Note: the PDK is modified. The flow below ran on IHP SG13G2 with a modified .lib file, in which the cells' delays, pin capacitances and power were randomly rescaled. The results are therefore not those of the original IHP SG13G2. The other PDK files (.lef, .gds, wire RC) are unchanged.

## src/rtl/layer_sequencer_pkg.sv

```systemverilog
// Shared types and helpers for the layer sequencer control slice.
package slac_ctrl_pkg;

  typedef enum logic [3:0] {
    IDLE,
    LOAD_W,
    WAIT_W,
    LOAD_A,
    WAIT_A,
    START,
    COMPUTE,
    GAP,
    DRAIN_REQ,
    DRAIN_WAIT,
    DRAIN_OUT,
    DONE
  } seq_state_t;

  localparam int unsigned CNT_W = 32;

  // Bits needed for a counter that spans 0..n-1 (never narrower than 1).
  function automatic int unsigned cnt_width(input int unsigned n);
    return (n <= 1) ? 1 : $clog2(n);
  endfunction

endpackage

```

## src/rtl/psum_drain_unit.sv

```systemverilog
// Reads NUM_PSUM words from the psum GLB and presents each one on a ready/valid stream.
module psum_drain_unit
  import slac_ctrl_pkg::*;
#(
  parameter int unsigned DATA_BITWIDTH = 16,
  parameter int unsigned ADDR_BITWIDTH = 10,
  parameter int unsigned NUM_PSUM      = 25,
  parameter int unsigned GLB_RD_LAT    = 1
) (
  input  logic                     clk,
  input  logic                     reset,
  input  logic                     start,
  output logic                     finished,
  output logic                     read_req_psum,
  output logic [ADDR_BITWIDTH-1:0] r_addr_psum,
  input  logic [DATA_BITWIDTH-1:0] r_data_psum,
  output logic                     out_valid,
  output logic [DATA_BITWIDTH-1:0] out_data,
  input  logic                     out_ready
);

  localparam int unsigned IDX_W = cnt_width(NUM_PSUM);
  localparam int unsigned LAT_W = cnt_width(GLB_RD_LAT);

  seq_state_t         state, state_next;
  logic [IDX_W-1:0]   idx;
  logic [LAT_W-1:0]   lat_cnt;
  logic               lat_last;
  logic               last_word;

  assign lat_last  = (lat_cnt == LAT_W'(GLB_RD_LAT - 1));
  assign last_word = (idx == IDX_W'(NUM_PSUM - 1));

  always_comb begin
    state_next = state;
    finished   = 1'b0;
    case (state)
      IDLE:       if (start) state_next = DRAIN_REQ;
      DRAIN_REQ:  state_next = DRAIN_WAIT;
      DRAIN_WAIT: if (lat_last) state_next = DRAIN_OUT;
      DRAIN_OUT: begin
        if (out_ready) begin
          state_next = last_word ? IDLE : DRAIN_REQ;
          finished   = last_word;
        end
      end
      default:    state_next = IDLE;
    endcase
  end

  always_ff @(posedge clk) begin
    if (reset) begin
      state    <= IDLE;
      idx      <= '0;
      lat_cnt  <= '0;
      out_data <= '0;
    end else begin
      state   <= state_next;
      lat_cnt <= (state == DRAIN_WAIT && !lat_last) ? lat_cnt + 1'b1 : '0;
      if (state == DRAIN_WAIT && lat_last)
        out_data <= r_data_psum;
      if (state == DRAIN_OUT && out_ready)
        idx <= last_word ? '0 : idx + 1'b1;
    end
  end

  assign read_req_psum = (state == DRAIN_REQ);
  assign r_addr_psum   = (state != IDLE) ? ADDR_BITWIDTH'(idx) : '0;
  assign out_valid     = (state == DRAIN_OUT);

endmodule

```

## src/rtl/layer_sequencer.sv

```systemverilog
// Control FSM for one convolution layer pass: spad loads, NUM_ITER computes, psum drain.
module layer_sequencer
  import slac_ctrl_pkg::*;
#(
  parameter int unsigned DATA_BITWIDTH  = 16,
  parameter int unsigned ADDR_BITWIDTH  = 10,
  parameter int unsigned NUM_PSUM       = 25,
  parameter int unsigned ITER_BITWIDTH  = 4,
  parameter int unsigned PULSE_CYCLES   = 2,
  parameter int unsigned GAP_CYCLES     = 4,
  parameter int unsigned GLB_RD_LAT     = 1,
  parameter int unsigned TIMEOUT_CYCLES = 4096
) (
  input  logic                     clk,
  input  logic                     reset,
  input  logic                     go,
  input  logic [ITER_BITWIDTH-1:0] num_iter,
  output logic                     load_spad_ctrl_wght,
  output logic                     load_spad_ctrl_iact,
  input  logic                     load_done,
  output logic                     pe_start,
  input  logic                     compute_done,
  output logic                     read_req_psum,
  output logic [ADDR_BITWIDTH-1:0] r_addr_psum,
  input  logic [DATA_BITWIDTH-1:0] r_data_psum,
  output logic                     out_valid,
  output logic [DATA_BITWIDTH-1:0] out_data,
  input  logic                     out_ready,
  output logic                     busy,
  output logic                     done,
  output logic                     timeout_err,
  output logic [CNT_W-1:0]         total_cycles,
  output logic [CNT_W-1:0]         compute_cycles
);

  localparam int unsigned PH_MAX = (PULSE_CYCLES > GAP_CYCLES) ? PULSE_CYCLES : GAP_CYCLES;
  localparam int unsigned PH_W   = cnt_width(PH_MAX);
  localparam int unsigned TO_W   = cnt_width(TIMEOUT_CYCLES);

  seq_state_t             state, state_next;
  logic [PH_W-1:0]        phase_cnt;
  logic [TO_W-1:0]        wait_cnt;
  logic [ITER_BITWIDTH-1:0] iter_cnt, num_iter_q;
  logic [ITER_BITWIDTH:0] iter_inc;
  logic                   load_prev, comp_prev, load_edge, comp_edge;
  logic                   pulse_last, gap_last, wait_last, to_fire;
  logic                   drain_start, drain_finished;

  assign load_edge  = load_done & ~load_prev;
  assign comp_edge  = compute_done & ~comp_prev;
  assign pulse_last = (phase_cnt == PH_W'(PULSE_CYCLES - 1));
  assign gap_last   = (phase_cnt == PH_W'(GAP_CYCLES - 1));
  assign wait_last  = (wait_cnt == TO_W'(TIMEOUT_CYCLES - 1));
  assign iter_inc   = {1'b0, iter_cnt} + 1'b1;

  // The whole drain is spent in DRAIN_REQ here; the drain unit steps through
  // its own REQ/WAIT/OUT states and reports back through drain_finished.
  always_comb begin
    state_next          = state;
    load_spad_ctrl_wght = 1'b0;
    load_spad_ctrl_iact = 1'b0;
    pe_start            = 1'b0;
    drain_start         = 1'b0;
    to_fire             = 1'b0;
    case (state)
      IDLE:   if (go) state_next = LOAD_W;
      LOAD_W: begin
        load_spad_ctrl_wght = 1'b1;
        if (pulse_last) state_next = WAIT_W;
      end
      WAIT_W: begin
        if (load_edge)      state_next = LOAD_A;
        else if (wait_last) begin to_fire = 1'b1; state_next = DONE; end
      end
      LOAD_A: begin
        load_spad_ctrl_iact = 1'b1;
        if (pulse_last) state_next = WAIT_A;
      end
      WAIT_A: begin
        if (load_edge) begin
          if (num_iter_q != '0) state_next = START;
          else begin state_next = DRAIN_REQ; drain_start = 1'b1; end
        end else if (wait_last) begin
          to_fire = 1'b1; state_next = DONE;
        end
      end
      START: begin
        pe_start = 1'b1;
        if (pulse_last) state_next = COMPUTE;
      end
      COMPUTE: begin
        if (comp_edge) begin
          if (iter_inc < {1'b0, num_iter_q}) state_next = GAP;
          else begin state_next = DRAIN_REQ; drain_start = 1'b1; end
        end else if (wait_last) begin
          to_fire = 1'b1; state_next = DONE;
        end
      end
      GAP:       if (gap_last) state_next = START;
      DRAIN_REQ: if (drain_finished) state_next = DONE;
      DONE:      state_next = IDLE;
      default:   state_next = IDLE;
    endcase
  end

  always_ff @(posedge clk) begin
    if (reset) begin
      state          <= IDLE;
      phase_cnt      <= '0;
      wait_cnt       <= '0;
      iter_cnt       <= '0;
      num_iter_q     <= '0;
      load_prev      <= 1'b0;
      comp_prev      <= 1'b0;
      timeout_err    <= 1'b0;
      total_cycles   <= '0;
      compute_cycles <= '0;
    end else begin
      state     <= state_next;
      phase_cnt <= (state_next == state) ? phase_cnt + 1'b1 : '0;
      wait_cnt  <= (state_next == state) ? wait_cnt + 1'b1 : '0;
      load_prev <= load_done;
      comp_prev <= compute_done;
      if (state == IDLE && go) begin
        num_iter_q     <= num_iter;
        iter_cnt       <= '0;
        timeout_err    <= 1'b0;
        total_cycles   <= '0;
        compute_cycles <= '0;
      end else begin
        if (to_fire)          timeout_err    <= 1'b1;
        if (state != IDLE)    total_cycles   <= total_cycles + 1'b1;
        if (state == COMPUTE) compute_cycles <= compute_cycles + 1'b1;
        if (state == COMPUTE && comp_edge) iter_cnt <= iter_cnt + 1'b1;
      end
    end
  end

  assign busy = (state != IDLE);
  assign done = (state == DONE);

  psum_drain_unit #(
    .DATA_BITWIDTH (DATA_BITWIDTH),
    .ADDR_BITWIDTH (ADDR_BITWIDTH),
    .NUM_PSUM      (NUM_PSUM),
    .GLB_RD_LAT    (GLB_RD_LAT)
  ) u_drain (
    .clk           (clk),
    .reset         (reset),
    .start         (drain_start),
    .finished      (drain_finished),
    .read_req_psum (read_req_psum),
    .r_addr_psum   (r_addr_psum),
    .r_data_psum   (r_data_psum),
    .out_valid     (out_valid),
    .out_data      (out_data),
    .out_ready     (out_ready)
  );

endmodule
```

## config.mk

```make
export PLATFORM = ihp-sg13g2
export DESIGN_NAME = layer_sequencer
export DESIGN_NICKNAME = d
export VERILOG_FILES = /design/src/rtl/layer_sequencer_pkg.sv /design/src/rtl/psum_drain_unit.sv /design/src/rtl/layer_sequencer.sv
export SDC_FILE = /design/constraint.sdc
export NUM_CORES = 1
export LEC_CHECK = 0
export BUFFER_PORTS_ARGS = -buffer_cell sg13g2_buf_2
export CORE_AREA = 25 25 243 138
export DETAILED_ROUTE_END_ITERATION = 7
export DIE_AREA = 0 0 268 163
export LIB_FILES = /design/modified/sg13g2_stdcell_typ_1p20V_25C.lib
export PLACE_DENSITY = 0.8
export SLEW_MARGIN = 20
export SYNTH_ARGS = -nofsm -noshare
export SYNTH_HDL_FRONTEND = slang
export SYNTH_HIERARCHICAL = 1
export SYNTH_SLANG_ARGS = --single-unit
```

## constraint.sdc

```tcl
create_clock -name clk -period 1.05 [get_ports clk]
set_input_delay 0.1575 -clock clk [delete_from_list [all_inputs] [get_ports clk]]
set_output_delay 0.1575 -clock clk [all_outputs]
set_load 0.05 [all_outputs]
```

## ihp-sg13g2_excerpts/config.mk

```make
# Excerpt of ihp-sg13g2/config.mk
# The design's config.mk overrides what is set with ?=.
export DONT_USE_CELLS += \
sg13g2_lgcp_1 \
sg13g2_sighold \
sg13g2_slgcp_1 \
sg13g2_dfrbp_2
export MIN_ROUTING_LAYER    ?= Metal2
export MAX_ROUTING_LAYER    ?= Metal5
```

## ihp-sg13g2_excerpts/tech.lef

```lef
# Excerpt of ihp-sg13g2/lef/sg13g2_tech.lef
LAYER Metal1
  TYPE ROUTING ;
  DIRECTION HORIZONTAL ;
  PITCH 0.42 ;
  WIDTH 0.16 ;
END Metal1
LAYER Metal2
  TYPE ROUTING ;
  DIRECTION VERTICAL ;
  PITCH 0.48 ;
  WIDTH 0.20 ;
END Metal2
LAYER Metal3
  TYPE ROUTING ;
  DIRECTION HORIZONTAL ;
  PITCH 0.42 ;
  WIDTH 0.20 ;
END Metal3
LAYER Metal4
  TYPE ROUTING ;
  DIRECTION VERTICAL ;
  PITCH 0.48 ;
  WIDTH 0.20 ;
END Metal4
LAYER Metal5
  TYPE ROUTING ;
  DIRECTION HORIZONTAL ;
  PITCH 0.42 ;
  WIDTH 0.20 ;
END Metal5
# Excerpt of ihp-sg13g2/lef/sg13g2_stdcell.lef
SITE CoreSite
  CLASS CORE ;
  SIZE 0.48 BY 3.78 ;
END CoreSite
```

## ihp-sg13g2_excerpts/setRC.tcl

```tcl
# Excerpt of ihp-sg13g2/setRC.tcl
# Resistance in kohm and capacitance in pF, per um of wire. Final timing uses extracted values instead.
set_layer_rc -layer Metal2 -resistance 2.53519E-03 -capacitance 1.69121E-04
set_layer_rc -layer Metal3 -resistance 1.54329E-03 -capacitance 1.82832E-04
set_layer_rc -layer Metal4 -resistance 6.31424E-04 -capacitance 1.66454E-04
set_layer_rc -layer Metal5 -resistance 6.84051E-04 -capacitance 8.57431E-05
set_wire_rc -signal -resistance 2.07259E-03 -capacitance 1.73072E-04
set_wire_rc -clock -resistance 2.48603E-03 -capacitance 1.44812E-04
```

## ihp-sg13g2_excerpts/modified/cells.lib

```liberty
/* modified .lib: these are not the original PDK's values */
/* An excerpt, not the whole library; the values are the modified ones that the flow read. Cells:
   for some kinds of gate, the type with the most total area after synthesis of the first run. It
   also covers part of the worst setup path after layout of the first run. Delay tables are given
   for some arcs of that path, cut to the rows and columns near its slews and loads. Of an arc's
   conditions, only those that set its delay on the path are kept. The other tables are samples, cut
   to their first index points. Everything else is left out. */
/* /design/modified/sg13g2_stdcell_typ_1p20V_25C.lib (modified) */
library (sg13g2_stdcell_typ_1p20V_25C) {
  delay_model : table_lookup;
  capacitive_load_unit (1,pf);
  leakage_power_unit : "1pW";
  time_unit : "1ns";
  voltage_unit : "1V";
  input_threshold_pct_fall : 50;
  input_threshold_pct_rise : 50;
  nom_voltage : 1.2;
  output_threshold_pct_fall : 50;
  output_threshold_pct_rise : 50;
  slew_lower_threshold_pct_fall : 20;
  slew_lower_threshold_pct_rise : 20;
  slew_upper_threshold_pct_fall : 80;
  slew_upper_threshold_pct_rise : 80;
  power_lut_template (POWER_7x7ds1) {
    variable_1 : input_transition_time;
    variable_2 : total_output_net_capacitance;
  }
  lu_table_template (TIMING_DELAY_7x7ds1) {
    variable_1 : input_net_transition;
    variable_2 : total_output_net_capacitance;
  }
  power_lut_template (passive_POWER_7x1ds1) {
    variable_1 : input_transition_time;
  }
  cell (sg13g2_a21oi_1) {
    area : 9.072;
    cell_leakage_power : 108.753;
    pin (Y) {
      direction : "output";
      function : "!((A1*A2)+B1)";
    }
    pin (A1) {
      direction : "input";
      capacitance : 0.00232072;
    }
    pin (A2) {
      direction : "input";
      capacitance : 0.00234811;
    }
    pin (B1) {
      direction : "input";
      capacitance : 0.00221628;
    }
  }
  cell (sg13g2_a221oi_1) {
    area : 14.5152;
    pin (Y) {
      direction : "output";
      function : "!((A1*A2)+(B1*B2)+C1)";
      timing () {
        related_pin : "B1";
        timing_sense : negative_unate;
        timing_type : combinational;
        when : "(A1 * !A2 * B2 * !C1)";
        cell_fall (TIMING_DELAY_7x7ds1) {
          index_1 ("0.0186, 0.0966");
          index_2 ("0.001, 0.0234");
          values ( \
            "0.0329031, 0.101191", \
            "0.0556093, 0.131664" \
          );
        }
      }
    }
    pin (A1) {
      direction : "input";
      capacitance : 0.00228424;
    }
    pin (A2) {
      direction : "input";
      capacitance : 0.0023119;
    }
    pin (B1) {
      direction : "input";
      capacitance : 0.00225189;
    }
    pin (B2) {
      direction : "input";
      capacitance : 0.00232585;
    }
    pin (C1) {
      direction : "input";
      capacitance : 0.00219904;
    }
  }
  cell (sg13g2_and4_1) {
    area : 14.5152;
    cell_leakage_power : 133.68;
    pin (X) {
      direction : "output";
      function : "(A*B*C*D)";
      timing () {
        related_pin : "A";
        timing_sense : positive_unate;
        timing_type : combinational;
        cell_rise (TIMING_DELAY_7x7ds1) {
          index_1 ("0.0186, 0.0966");
          index_2 ("0.001, 0.0234");
          values ( \
            "0.0739589, 0.127823", \
            "0.093509, 0.147818" \
          );
        }
      }
    }
    pin (A) {
      direction : "input";
      capacitance : 0.00253565;
    }
    pin (B) {
      direction : "input";
      capacitance : 0.0026705;
    }
    pin (C) {
      direction : "input";
      capacitance : 0.00266557;
    }
    pin (D) {
      direction : "input";
      capacitance : 0.00267409;
    }
  }
  cell (sg13g2_buf_1) {
    area : 7.2576;
    pin (X) {
      direction : "output";
      function : "A";
      timing () {
        related_pin : "A";
        timing_sense : positive_unate;
        timing_type : combinational;
        cell_rise (TIMING_DELAY_7x7ds1) {
          index_1 ("0.0186, 0.0966, 0.174");
          index_2 ("0.001, 0.0234, 0.039");
          values ( \
            "0.0283295, 0.0657295, 0.0905679", \
            "0.0472954, 0.08506, 0.109939", \
            "0.0591592, 0.097344, 0.122176" \
          );
        }
      }
    }
    pin (A) {
      direction : "input";
      capacitance : 0.00174281;
    }
  }
  cell (sg13g2_buf_8) {
    area : 23.5872;
    cell_leakage_power : 644.202;
    pin (X) {
      direction : "output";
      function : "A";
    }
    pin (A) {
      direction : "input";
      capacitance : 0.00659565;
    }
  }
  cell (sg13g2_dfrbpq_1) {
    area : 48.9888;
    cell_leakage_power : 444.149;
    pin (Q) {
      direction : "output";
      function : "IQ";
      timing () {
        related_pin : "CLK";
        timing_sense : non_unate;
        timing_type : rising_edge;
        cell_rise (TIMING_DELAY_7x7ds1) {
          index_1 ("0.0186, 0.0966");
          index_2 ("0.0234, 0.039");
          values ( \
            "0.11964, 0.143031", \
            "0.140239, 0.163692" \
          );
        }
      }
    }
    pin (CLK) {
      direction : "input";
      capacitance : 0.00210496;
      internal_power () {
        rise_power (passive_POWER_7x1ds1) {
          index_1 ("0.0186, 0.0966");
          values ( \
            "0.0102735, 0.00991427" \
          );
        }
      }
    }
    pin (D) {
      direction : "input";
      capacitance : 0.00107891;
    }
    pin (RESET_B) {
      direction : "input";
      capacitance : 0.00386586;
    }
    ff (IQ,IQN) {
      clear : "RESET_B'";
      clocked_on : "CLK";
      next_state : "D";
    }
  }
  cell (sg13g2_inv_1) {
    area : 5.4432;
    cell_leakage_power : 38.432;
    pin (Y) {
      direction : "output";
      function : "!(A)";
      timing () {
        related_pin : "A";
        timing_sense : negative_unate;
        timing_type : combinational;
        cell_fall (TIMING_DELAY_7x7ds1) {
          index_1 ("0.0186, 0.0966, 0.174");
          index_2 ("0.001, 0.0234");
          values ( \
            "0.0194861, 0.0707052", \
            "0.0388905, 0.115493", \
            "0.0493987, 0.148857" \
          );
        }
      }
    }
    pin (A) {
      direction : "input";
      capacitance : 0.00209324;
    }
  }
  cell (sg13g2_mux2_1) {
    area : 18.144;
    cell_leakage_power : 162.584;
    pin (X) {
      direction : "output";
      function : "(!S*A0)+(S*A1)";
      timing () {
        related_pin : "A0";
        timing_sense : positive_unate;
        timing_type : combinational;
        cell_rise (TIMING_DELAY_7x7ds1) {
          index_1 ("0.0186, 0.0966, 0.174");
          index_2 ("0.001, 0.0234, 0.039");
          values ( \
            "0.0676534, 0.128128, 0.16614", \
            "0.0980647, 0.158824, 0.196918", \
            "0.118759, 0.180283, 0.2185" \
          );
        }
      }
    }
    pin (A0) {
      direction : "input";
      capacitance : 0.00236347;
    }
    pin (A1) {
      direction : "input";
      capacitance : 0.00245192;
    }
    pin (S) {
      direction : "input";
      capacitance : 0.00429276;
    }
  }
  cell (sg13g2_nand2_1) {
    area : 7.2576;
    cell_leakage_power : 44.6851;
    pin (Y) {
      direction : "output";
      function : "!(A*B)";
    }
    pin (A) {
      direction : "input";
      capacitance : 0.00291479;
    }
    pin (B) {
      direction : "input";
      capacitance : 0.0030079;
    }
  }
  cell (sg13g2_nand4_1) {
    area : 10.8864;
    pin (Y) {
      direction : "output";
      function : "!(A*B*C*D)";
      timing () {
        related_pin : "A";
        timing_sense : negative_unate;
        timing_type : combinational;
        cell_fall (TIMING_DELAY_7x7ds1) {
          index_1 ("0.0186, 0.0966, 0.174");
          index_2 ("0.001, 0.0234");
          values ( \
            "0.0434281, 0.17952", \
            "0.0632957, 0.204821", \
            "0.0772943, 0.230086" \
          );
        }
      }
    }
    pin (A) {
      direction : "input";
      capacitance : 0.00289974;
    }
    pin (B) {
      direction : "input";
      capacitance : 0.00304044;
    }
    pin (C) {
      direction : "input";
      capacitance : 0.00305936;
    }
    pin (D) {
      direction : "input";
      capacitance : 0.00302933;
    }
  }
  cell (sg13g2_nor2_1) {
    area : 7.2576;
    cell_leakage_power : 39.8033;
    pin (Y) {
      direction : "output";
      function : "!(A+B)";
      timing () {
        related_pin : "B";
        timing_sense : negative_unate;
        timing_type : combinational;
        cell_rise (TIMING_DELAY_7x7ds1) {
          index_1 ("0.0186, 0.0966, 0.174");
          index_2 ("0.001, 0.0234");
          values ( \
            "0.0184307, 0.0872997", \
            "0.0303255, 0.105658", \
            "0.0367506, 0.122953" \
          );
        }
      }
      internal_power () {
        related_pin : "B";
        rise_power (POWER_7x7ds1) {
          index_1 ("0.0186, 0.0966, 0.174");
          index_2 ("0.001, 0.0234, 0.039");
          values ( \
            "0.00111646, 0.00132528, 0.00132653", \
            "0.00107476, 0.00119868, 0.00121643", \
            "0.00115178, 0.00118762, 0.00119714" \
          );
        }
      }
    }
    pin (A) {
      direction : "input";
      capacitance : 0.00285824;
    }
    pin (B) {
      direction : "input";
      capacitance : 0.00274392;
    }
  }
  cell (sg13g2_o21ai_1) {
    area : 9.072;
    cell_leakage_power : 113.976;
    pin (Y) {
      direction : "output";
      function : "!((A1+A2)*B1)";
      timing () {
        related_pin : "A1";
        timing_sense : negative_unate;
        timing_type : combinational;
        cell_rise (TIMING_DELAY_7x7ds1) {
          index_1 ("0.0186, 0.0966");
          index_2 ("0.001, 0.0234");
          values ( \
            "0.0608258, 0.203501", \
            "0.086767, 0.232989" \
          );
        }
      }
    }
    pin (A1) {
      direction : "input";
      capacitance : 0.00316926;
    }
    pin (A2) {
      direction : "input";
      capacitance : 0.00314016;
    }
    pin (B1) {
      direction : "input";
      capacitance : 0.00301705;
    }
  }
  cell (sg13g2_or2_1) {
    area : 9.072;
    cell_leakage_power : 117.193;
    pin (X) {
      direction : "output";
      function : "(A+B)";
      timing () {
        related_pin : "A";
        timing_sense : positive_unate;
        timing_type : combinational;
        cell_rise (TIMING_DELAY_7x7ds1) {
          index_1 ("0.0186, 0.0966, 0.174");
          index_2 ("0.001, 0.0234, 0.039");
          values ( \
            "0.0366384, 0.0795216, 0.107753", \
            "0.0607948, 0.104018, 0.132284", \
            "0.0763731, 0.120162, 0.148401" \
          );
        }
      }
    }
    pin (A) {
      direction : "input";
      capacitance : 0.00241938;
    }
    pin (B) {
      direction : "input";
      capacitance : 0.00225118;
    }
  }
  cell (sg13g2_tiehi) {
    area : 7.2576;
    cell_leakage_power : 45.8722;
    pin (L_HI) {
      direction : "output";
      function : "1";
    }
  }
  cell (sg13g2_xnor2_1) {
    area : 14.5152;
    cell_leakage_power : 198.662;
    pin (Y) {
      direction : "output";
      function : "!(A^B)";
      timing () {
        related_pin : "A";
        timing_sense : non_unate;
        timing_type : combinational;
        cell_rise (TIMING_DELAY_7x7ds1) {
          index_1 ("0.0186, 0.0966");
          index_2 ("0.001, 0.0234");
          values ( \
            "0.0511323, 0.17523", \
            "0.0770215, 0.205468" \
          );
        }
      }
      internal_power () {
        related_pin : "B";
        rise_power (POWER_7x7ds1) {
          index_1 ("0.0186, 0.0966, 0.174");
          index_2 ("0.001, 0.0234, 0.039");
          values ( \
            "0.00429552, 0.00427766, 0.00418021", \
            "0.00411343, 0.00419856, 0.00417788", \
            "0.00411645, 0.00420609, 0.0041764" \
          );
        }
      }
    }
    pin (A) {
      direction : "input";
      capacitance : 0.0047223;
    }
    pin (B) {
      direction : "input";
      capacitance : 0.00427418;
    }
  }
}
```

Results with the modified .lib:
Cells and area after synthesis of the first run, for the excerpt's cell types
cells by type
  cell type         count  area (um^2)
  dfrbpq_1          118    5,780.7
  nor2_1            114    827.4
  xnor2_1           39     566.1
  nand2_1           72     522.5
  nand4_1           34     370.1
  a21oi_1           34     308.4
  buf_8             12     283.0
  buf_1             27     196.0
  o21ai_1           20     181.4
  inv_1             28     152.4
  and4_1            9      130.6
  or2_1             6      54.4
  a221oi_1          2      29.0
  mux2_1            1      18.1
  tiehi             2      14.5
  other types (24)  178    2,044.6
  all cells         696    11,479.4

Cell delays on the worst setup path of the routed design of the first run
With extracted wires. A load is pins plus wire; the timer also models wire resistance, so a delay can differ from the table's value at that load.

launch
  path kind = register to register
  clock arrival at the launching flip-flop = 0.1666 ns

arcs
  cell type  arc     edges       input wire delay (ns)  slew at the input (ns)  output load (pF)  arc delay (ns)
  dfrbpq_1   CLK->Q  rise->rise  0.0000                 0.0113                  0.0265            0.1220
  inv_1      A->Y    rise->fall  0.0006                 0.0612                  0.0090            0.0532
  o21ai_1    A1->Y   fall->rise  0.0001                 0.0397                  0.0051            0.0940
  a221oi_1   B1->Y   rise->fall  0.0001                 0.0778                  0.0140            0.0933
  o21ai_1    A1->Y   fall->rise  0.0002                 0.0907                  0.0099            0.1428
  buf_1      A->X    rise->rise  0.0001                 0.1197                  0.0095            0.0652
  buf_1      A->X    rise->rise  0.0000                 0.0283                  0.0279            0.0750
  buf_1      A->X    rise->rise  0.0004                 0.0682                  0.0330            0.0932
  nand4_1    A->Y    rise->fall  0.0002                 0.0799                  0.0081            0.1037
  nor2_1     B->Y    fall->rise  0.0001                 0.0966                  0.0051            0.0442

at the end point
  data arrival time = 1.0549 ns
  data required time = 1.1521 ns
  path slack = 0.0972 ns

Results with the modified .lib:
==> results of run 1 <==
==> layout make-up <==
type / instances / share of cell area, %
Clock buffer: 49 / 10.2
Clock inverter: 10 / 0.370
Inverter: 29 / 1.11
Multi-Input combinational cell: 491 / 33.1
Sequential cell: 118 / 39.3
Tie cell: 124 / 6.12
Timing Repair Buffer: 166 / 9.72
==> flip-flops by register name, summed over array words and instances (netlist names) <==
name and flops:
comp_prev 1, load_prev 1, u_drain/lat_cnt 1, iter_cnt 4, u_drain/state 3, compute_cycles 32, u_drain/idx 5, wait_cnt 12
state 4, timeout_err 1, phase_cnt 2, num_iter_q 4, u_drain/out_data 16, total_cycles 32
==> layer usage <==
layer   share of wire [%]  GRT usage (%)  wire length (µm)
Metal5              0.039              0                 9
Metal4                1.5              0               336
Metal3                 46           11.9             10600
Metal2                 52           16.7             12100
==> repair_timing <==
action                     in CTS  in global routing
setup endpoints to repair       0                  8
gates resized for setup         0                  0
setup buffers                   0                  3
==> synth_stat cells (3+ instances only) <==
master,instances
or3_1,3
nand2_1,72
nor3_1,15
nand3_1,29
or2_1,6
buf_8,12
nor2_1,114
and3_1,9
nand2b_1,9
dfrbpq_1,118
nand3b_1,4
a22oi_1,7
buf_2,11
nor2b_1,12
buf_4,5
xnor2_1,39
o21ai_1,20
and4_1,9
and2_1,10
inv_1,28
nor4_2,4
nand4_1,34
a21oi_1,34
buf_1,27
xor2_1,39
nor4_1,8
==> report_power, final <==
| group | switching, µW | internal, µW |
|---|---|---|
| combinational | 607 | 220 |
| clock | 1480 | 2680 |
| sequential | 82.6 | 5820 |
| total | 2170 | 8720 |
==> final timing paths <==
path | startpoint | endpoint | slack, ns
worst max-delay path | iter_cnt[0] | wait_cnt[8] | 0.1
worst min-delay path | load_done | load_prev | 0.08
worst max register to register | iter_cnt[0] | wait_cnt[8] | 0.1
worst min register to register | phase_cnt[0] | phase_cnt[0] | 0.16
==> per-stage QoR <==
stage | utilization, % | area (µm²)
detailed placement | 55.0 | 13100
global route | 61.6 | 14700
finish | 61.6 | 14700
global placement | 55.0 | 13100
floorplan | - | 12400
CTS | 61.5 | 14700
==> cell families (layout without fill, tap and decap cells) <==
| group | count (synthesis) | count (layout) |
|---|---|---|
| simple gates | 345 | 345 |
| buf+inv | 84 | 254 |
| other cells | 3 | 124 |
| mux | 1 | 1 |
| compound gates | 67 | 67 |
| xor+xnor | 78 | 78 |
| flops | 118 | 118 |
==> worst reg2reg max path, stage delays in order, from the launching register on <==
cell      delay [ns]
dfrbpq_1        0.12
inv_1           0.05
o21ai_1         0.09
a221oi_1        0.09
o21ai_1         0.14
buf_1           0.07
buf_1           0.08
buf_1           0.09
nand4_1         0.10
nor2_1          0.04
==> flow_summary.json, run 1 <==
{
  "status": "complete, but fails checks",
  "violations": "fanout limit",
  "dp_hpwl_um": 18200,
  "setup_ws_ns": 0.0972,
  "yosysSeqAreaShare_pct": 50.4,
  "dp_slack_ns": 0.0453,
  "root_buffer": "buf_8",
  "n_antenna_cell": 0,
  "synth_cell_types": 39,
  "drive_above_1_share_pct": 18.7,
  "grt_max_degree": 17,
  "synth_compound_area_share_pct": 5.66,
  "synth_comb_area_leader": "simple AND/OR/NAND/NOR gates",
  "num_vias": 5216,
  "worstMarginPinSlew_ns": 0.264,
  "startpoint_type": "flop",
  "io_buffers": 118,
  "postRouteAntennaNets": 0,
  "worstPathArrival_ns": 1.05,
  "synth-seq-cells": 118,
  "crit_cells": 9,
  "synth.avg_cell_area_um2": 16.5,
  "synth_top_area_cell": "dfrbpq_1",
  "layout_common_cells": "buf_2, dfrbpq_1, tiehi",
  "synth-xor-area-share_pct": 9.86,
  "wl_per_cell_um": 23.3,
  "crit_path_cell_trace": "inv_1 -> o21ai_1 -> a221oi_1 -> o21ai_1 -> buf_1 -> buf_1 -> buf_1 -> nand4_1 -> nor2_1",
  "die_h_um": 163,
  "taps": 0,
  "critPathRequiredTime_ns": 1.15,
  "ctsHtreeMaxLevel": 5,
  "cts_num_sinks": 118,
  "grt_first_pass_wirelength_um": 36100,
  "leakage_uw": 0.533,
  "relSlewSlack_pct": 89.5,
  "cts_tree": "built",
  "drv_fanout": 1,
  "fp-row-count": 29,
  "antenna_found_initial": 0,
  "synthFlopType": "dfrbpq_1",
  "drt_iter0_drc": 288,
  "setup_viol": 0,
  "layout.nets": 1005,
  "critical-path-max-stage-delay_ns": 0.14,
  "ir_drop_mv": 19.3,
  "fmax_mhz": 1050,
  "yosys.area_share.simple_pct": 26.7,
  "synth.area.mux_share_pct": 0.158,
  "cp_common_cell": "buf_1",
  "postCtsHoldBufs": 0,
  "critical_path_class": "flop to flop",
  "place.gp.congestion": 0.530,
  "synthTopCellsByArea": "dfrbpq_1, nor2_1, xnor2_1",
  "p_per_area_nw_per_um2": 741,
  "grt.total_usage_pct": 7.02,
  "drv_slew": 0,
  "numCtsBuffers": 49,
  "skew_ns": 0.00401,
  "rsz0062_at_grt": "yes",
  "n_fill_cell": 1230,
  "multiInputGateArea_um2": 4860,
  "io_pins": 124,
  "synth_top_area_share_pct": 50.4,
  "finalSetupTns_ns": 0,
  "finalPower_uw": 10900,
  "route.detailed.drc": 0,
  "reg2regPathDepth": 9,
  "wl_um": 23000,
  "dieArea_um2": 43700,
  "placed_cells": 925,
  "fp.coreArea_um2": 23800,
  "grt_pass1_vias": 5568,
  "clk_pin_slew_ns": 0.01,
  "hold_path_class": "input port to flop",
  "critPathSlowestCell": "o21ai_1",
  "cap_violations": 0,
  "vias_per_cell": 5.28,
  "whs_ns": 0.0752,
  "areaGrowthSynthToFinish_pct": 28.0,
  "synthCells": 696,
  "clk_path_buf_depth": 3,
  "register_area_um2": 5780,
  "start_util_pct": 48.2,
  "cp_top_family": "compound AO/OA/AOI/OAI gates",
  "synth_area_um2": 11500,
  "cp_num_buf_inv": 4,
  "clk_latency_ns": 0.17,
  "drt_pass1_iterations": 4,
  "layout_commonest_cell": "buf_2",
  "fin_crit_sh_pct": 90.7,
  "grt_overflow": 0,
  "final-instance-count-excl-fill": 987,
  "endpoint_kind": "flop",
  "period_needed_ns": 0.953,
  "die-width_um": 268,
  "hold_violations": 0,
  "yosysWarnings": 4,
  "path_max_fanout": 8,
  "worstHoldPathCells": 2
}
(Power assumes the default switching activity.)
==> inputs of run 2 (changes only) <==
BUFFER_PORTS_ARGS = default   (was -buffer_cell sg13g2_buf_2)
DONT_BUFFER_PORTS = 1   (was default)
PLACE_DENSITY = 0.74   (was 0.8)
Results with the modified .lib:
==> run 2 against run 1 <==
The flow still finishes with violations (fanout limit); clock power about the same; cell count down 8.0%; design area down 5.3%; total power down 0.39%; sequential power about the same; core utilization down 3.3 points; sequential share of layout area up 2.2 points; highest routed layer unchanged.
==> flow_summary.json, run 2 (synthesized netlist as in run 1, its figures left out) <==
{
  "status": "complete, but fails checks",
  "violations": "fanout limit",
  "drive_above_1_share_pct": 7.60,
  "vias_per_cell": 5.56,
  "die-width_um": 268,
  "skew_ns": 0.00440,
  "setup_ws_ns": 0.0826,
  "numCtsBuffers": 49,
  "taps": 0,
  "startpoint_type": "flop",
  "worstMarginPinSlew_ns": 0.265,
  "critPathRequiredTime_ns": 1.15,
  "drv_fanout": 1,
  "placed_cells": 849,
  "path_max_fanout": 8,
  "io_pins": 124,
  "layout.nets": 926,
  "endpoint_kind": "flop",
  "reg_top3": "compute_cycles (32), total_cycles (32), u_drain/out_data (16)",
  "setup_viol": 0,
  "relSlewSlack_pct": 89.4,
  "clk_path_buf_depth": 3,
  "leakage_uw": 0.552,
  "hold_violations": 0,
  "rsz0062_at_grt": "no",
  "cts_tree": "built",
  "drt_pass1_iterations": 5,
  "fp.coreArea_um2": 23800,
  "fp-row-count": 29,
  "n_antenna_cell": 0,
  "grt_first_pass_wirelength_um": 35400,
  "clk_latency_ns": 0.17,
  "route.detailed.drc": 0,
  "die_h_um": 163,
  "dp_hpwl_um": 17900,
  "fin_area_um2": 13900,
  "areaGrowthSynthToFinish_pct": 21.2,
  "antenna_found_initial": 0,
  "dieArea_um2": 43700,
  "ctsHtreeMaxLevel": 5,
  "fmax_mhz": 1030,
  "wl_per_cell_um": 25.0,
  "layout_common_cells": "dfrbpq_1, tiehi, nor2_1",
  "ir_drop_mv": 20.9,
  "final-instance-count-excl-fill": 908,
  "drt_iter0_drc": 220,
  "clk_pin_slew_ns": 0.01,
  "place.gp.congestion": 0.526,
  "dp_slack_ns": 0.0936,
  "cap_violations": 0,
  "critical_path_class": "flop to flop",
  "start_util_pct": 48.2,
  "root_buffer": "buf_8",
  "io_buffers": 0,
  "postPlaceCellArea_um2": 12300,
  "grt_overflow": 0,
  "whs_ns": 0.0175,
  "hold_path_class": "input port to flop",
  "finalSetupTns_ns": 0,
  "p_per_area_nw_per_um2": 780,
  "grt_pass1_vias": 5388,
  "postRouteAntennaNets": 0,
  "worstPathArrival_ns": 1.07,
  "cts_setup_buffers": 0,
  "wl_um": 22700,
  "grt_max_degree": 36,
  "period_needed_ns": 0.967,
  "drv_slew": 0,
  "grt.total_usage_pct": 6.97,
  "cts_num_sinks": 118,
  "fin_crit_sh_pct": 92.1,
  "num_vias": 5052
}
[run 2: changes by cell type in the layout (fill, tap and decap cells not counted)]
cell     before  now
buf_1        43   81
nand2_1      72   71
nand2_2       0    1
buf_2       123    6
[run 2: repair_timing]
action / 4_1_cts / 5_1_grt
resized for setup: 0 / 2
hold buffers: 0 / 0
setup endpoints to repair: 0 / 4
[run 2: area by class of cell]
| class | count | area (µm²) |
|---|---|---|
| tie cells | 124 | 900 |
| inverters | 29 | 163 |
| multi-input cells | 491 | 4870 |
| clock inverters | 10 | 54.4 |
| flip-flops and latches | 118 | 5780 |
| fillers | 1290 | 9920 |
| clock buffers | 49 | 1500 |
| repair buffers | 87 | 642 |
[run 2: worst paths after layout]
path | startpoint | to | slack, ns | cells past startpoint
setup reg to reg | state[1] | wait_cnt[0] | 0.08 | 9
hold / removal | reset | u_drain/idx[4] | 0.02 | 1
setup / recovery | state[1] | wait_cnt[0] | 0.08 | 9
hold reg to reg | phase_cnt[0] | phase_cnt[0] | 0.15 | 1
[run 2: metrics by stage]
step                      power, µW  util (%)
after floorplan                6550         -
after global placement         6680      51.8
after detailed placement       6680      51.8
after CTS                     10900      58.3
after global routing          11300      58.4
final                         10800      58.4
[run 2: routing by layer]
| layer | global-route usage [%] | up-vias | wire (µm) |
|---|---|---|---|
| Metal5 | 0.125 | - | 177 |
| Metal3 | 12.1 | 104 | 10700 |
| Metal4 | 0 | 13 | 427 |
| Metal2 | 16.1 | 2251 | 11500 |
| Metal1 | - | 2684 | - |
[run 2: worst max-delay path: stages, from the launching register on]
cell and delay [ns]:
dfrbpq_1 0.11, buf_1 0.09, buf_1 0.09, nor4_1 0.05, a221oi_1 0.12, nand3_1 0.11, o21ai_1 0.11, a22oi_1 0.10
buf_2 0.09, nor2_1 0.04
[run 2: power by group]
part	internal, µW	switching [µW]
sequential	5820	71.4
clock	2680	1490
combinational	185	598
total	8690	2160
==> inputs of run 3 (changes only) <==
--- a/config.mk
+++ b/config.mk
@@ -7,5 +7,5 @@
 export LEC_CHECK = 0
-export CORE_AREA = 25 25 243 138
+export CORE_AREA = 18 18 236 131
 export DETAILED_ROUTE_END_ITERATION = 7
-export DIE_AREA = 0 0 268 163
+export DIE_AREA = 0 0 254 149
 export DONT_BUFFER_PORTS = 1
==> constraint.sdc (replaced) <==
create_clock -name clk -period 1.05 [get_ports clk]
set_input_delay 0.0525 -clock clk [delete_from_list [all_inputs] [get_ports clk]]
set_output_delay 0.0525 -clock clk [all_outputs]
set_load 0.05 [all_outputs]
Results with the modified .lib:
==> run 3 against run 2 <==
The flow still finishes with violations (fanout limit); cell count rose by 3.0%; first-iteration DRC count down 1.4%; clock-buffer cell count unchanged; register-to-register slack improved by 0.02 ns; core utilization increased by 1.7 points; critical path type unchanged; critical endpoint is now wait_cnt[6]; largest cell class unchanged.
==> flow_summary.json, run 3 (synthesized netlist as in run 1, its figures left out) <==
{
  "ctsHtreeMaxLevel": 5,
  "numCtsBuffers": 49,
  "taps": 0,
  "worstPathArrival_ns": 1.05,
  "drv_fanout": 1,
  "grt_max_degree": 35,
  "critPathRequiredTime_ns": 1.16,
  "grt_pass1_vias": 5405,
  "rsz0062_at_grt": "no",
  "fin_area_um2": 14300,
  "startpoint": "state[1]",
  "fp.coreArea_um2": 23800,
  "startpoint_type": "flop",
  "p_per_area_nw_per_um2": 764,
  "register_area_um2": 5780,
  "layout.nets": 953,
  "drive_above_1_share_pct": 6.95,
  "die-width_um": 254,
  "critical-path-max-stage-delay_ns": 0.11,
  "status": "complete, but fails checks",
  "layout_common_cells": "dfrbpq_1, tiehi, nor2_1",
  "worstHoldPathCells": 3,
  "reg_top3": "compute_cycles (32), total_cycles (32), u_drain/out_data (16)",
  "topRoutingLayerUsed": "Metal5",
  "dp_hpwl_um": 17100,
  "areaGrowthSynthToFinish_pct": 24.6,
  "finalPower_uw": 10900,
  "grt.total_usage_pct": 7.96,
  "place.gp.congestion": 0.520,
  "hold_violations": 0,
  "setup_viol": 0,
  "hold_path_class": "input port to flop",
  "clk_path_buf_depth": 3,
  "wl_metal2_um": 11100,
  "clk_pin_slew_ns": 0.01,
  "root_buffer": "buf_8",
  "dieArea_um2": 37800,
  "io_pins": 124,
  "postPlaceCellArea_um2": 12300,
  "fmax_mhz": 1060,
  "cts_tree": "built",
  "ir_drop_mv": 6.94,
  "route.detailed.drc": 0,
  "antenna_found_initial": 0,
  "relSlewSlack_pct": 88.8,
  "worstMarginPinSlew_ns": 0.281,
  "num_vias": 5170,
  "cp_common_cell": "buf_1",
  "rrSetupSlack_ns": 0.10,
  "period_needed_ns": 0.947,
  "critical_path_class": "flop to flop",
  "path_max_fanout": 8,
  "cts_num_sinks": 118,
  "wl_per_cell_um": 24.3,
  "vias_per_cell": 5.53,
  "reg2regPathDepth": 10,
  "dr_wl_metal3_um": 11300,
  "io_buffers": 0,
  "skew_ns": 0.00454,
  "start_util_pct": 48.2,
  "violations": "fanout limit",
  "endpoint_kind": "flop",
  "die_h_um": 149,
  "n_antenna_cell": 0,
  "whs_ns": 0.0213,
  "drv_slew": 0,
  "multiInputGateArea_um2": 4870,
  "leakage_uw": 0.546,
  "clk_latency_ns": 0.17,
  "drt_pass1_iterations": 4,
  "grt_first_pass_wirelength_um": 35000,
  "r2r-end": "wait_cnt[6]",
  "critPathSlowestCell": "dfrbpq_1",
  "cap_violations": 0,
  "finalSetupTns_ns": 0,
  "fin_crit_sh_pct": 90.2,
  "final_util_pct": 60.0,
  "reg2reg_from": "state[1]",
  "wl_metal4_um": 278,
  "grt_overflow": 0,
  "n_fill_cell": 1237,
  "wl_um": 22700,
  "postRouteAntennaNets": 0,
  "drt_iter0_drc": 217,
  "endpoint": "wait_cnt[6]",
  "crit_path_cell_trace": "buf_1 -> buf_1 -> nor2b_1 -> o21ai_1 -> a21o_1 -> and2_1 -> nand3b_1 -> buf_1 -> nand4_1 -> nor2_1",
  "fp-row-count": 29
}
## run 3: cell types whose count changed in the layout (fill, tap and decap cells not counted), sizes merged
cell / previous run / this run
dlygate4sd3: 0 / 23
buf: 136 / 140
## run 3: timing repair
item / in CTS / in global routing
hold buffers: 23 / 0
setup buffers: 0 / 1
gates resized for setup: 0 / 1
endpoints found under the hold margin: 34 / 0
endpoints found under the setup margin: 0 / 14
## run 3: worst max-delay path: cells and delay by family, from the launching register on
kind                   cells  cell delay [ns]
and+or+nand+nor            5             0.35
buffers and inverters      3             0.25
AOI/OAI and AO/OA          2             0.15
DFF                        1             0.11
## run 3: worst min-delay path by stage
| stage | start | to |
|---|---|---|
| 2_1_floorplan | compute_done | comp_prev |
| 3_3_place_gp | reset | load_prev |
| 3_5_place_dp | reset | load_prev |
| 4_1_cts | go | num_iter_q[2] |
| 5_1_grt | go | num_iter_q[3] |
| 6_report | go | num_iter_q[2] |
## run 3: power by group
| group | internal (µW) | total (µW) | switching (µW) |
|---|---|---|---|
| clock | 2680 | 4200 | 1520 |
| combinational | 213 | 831 | 618 |
| sequential | 5820 | 5900 | 78.2 |
| total | 8710 | 10900 | 2220 |
## run 3: metal layers
metal | GRT usage [%] | up-vias
Metal3 | 14.5 | 68
Metal4 | 0 | 9
Metal1 | - | 2737
Metal5 | 0.0543 | -
Metal2 | 17.6 | 2356
## run 3: cell type report
cell class                      count  share of cell area, %
Tie cell                          124                   6.29
Clock inverter                     10                  0.380
Inverter                           29                   1.14
Sequential cell                   118                   40.4
Timing Repair Buffer              114                   7.27
Multi-Input combinational cell    491                   34.0
Clock buffer                       49                   10.5
## run 3: stage by stage
step	cells	setup slack, ns
2_1_floorplan	817	0.120
3_3_place_gp	847	0.0904
3_5_place_dp	847	0.0751
4_1_cts	929	0.0652
5_1_grt	935	0.0128
6_report	935	0.103
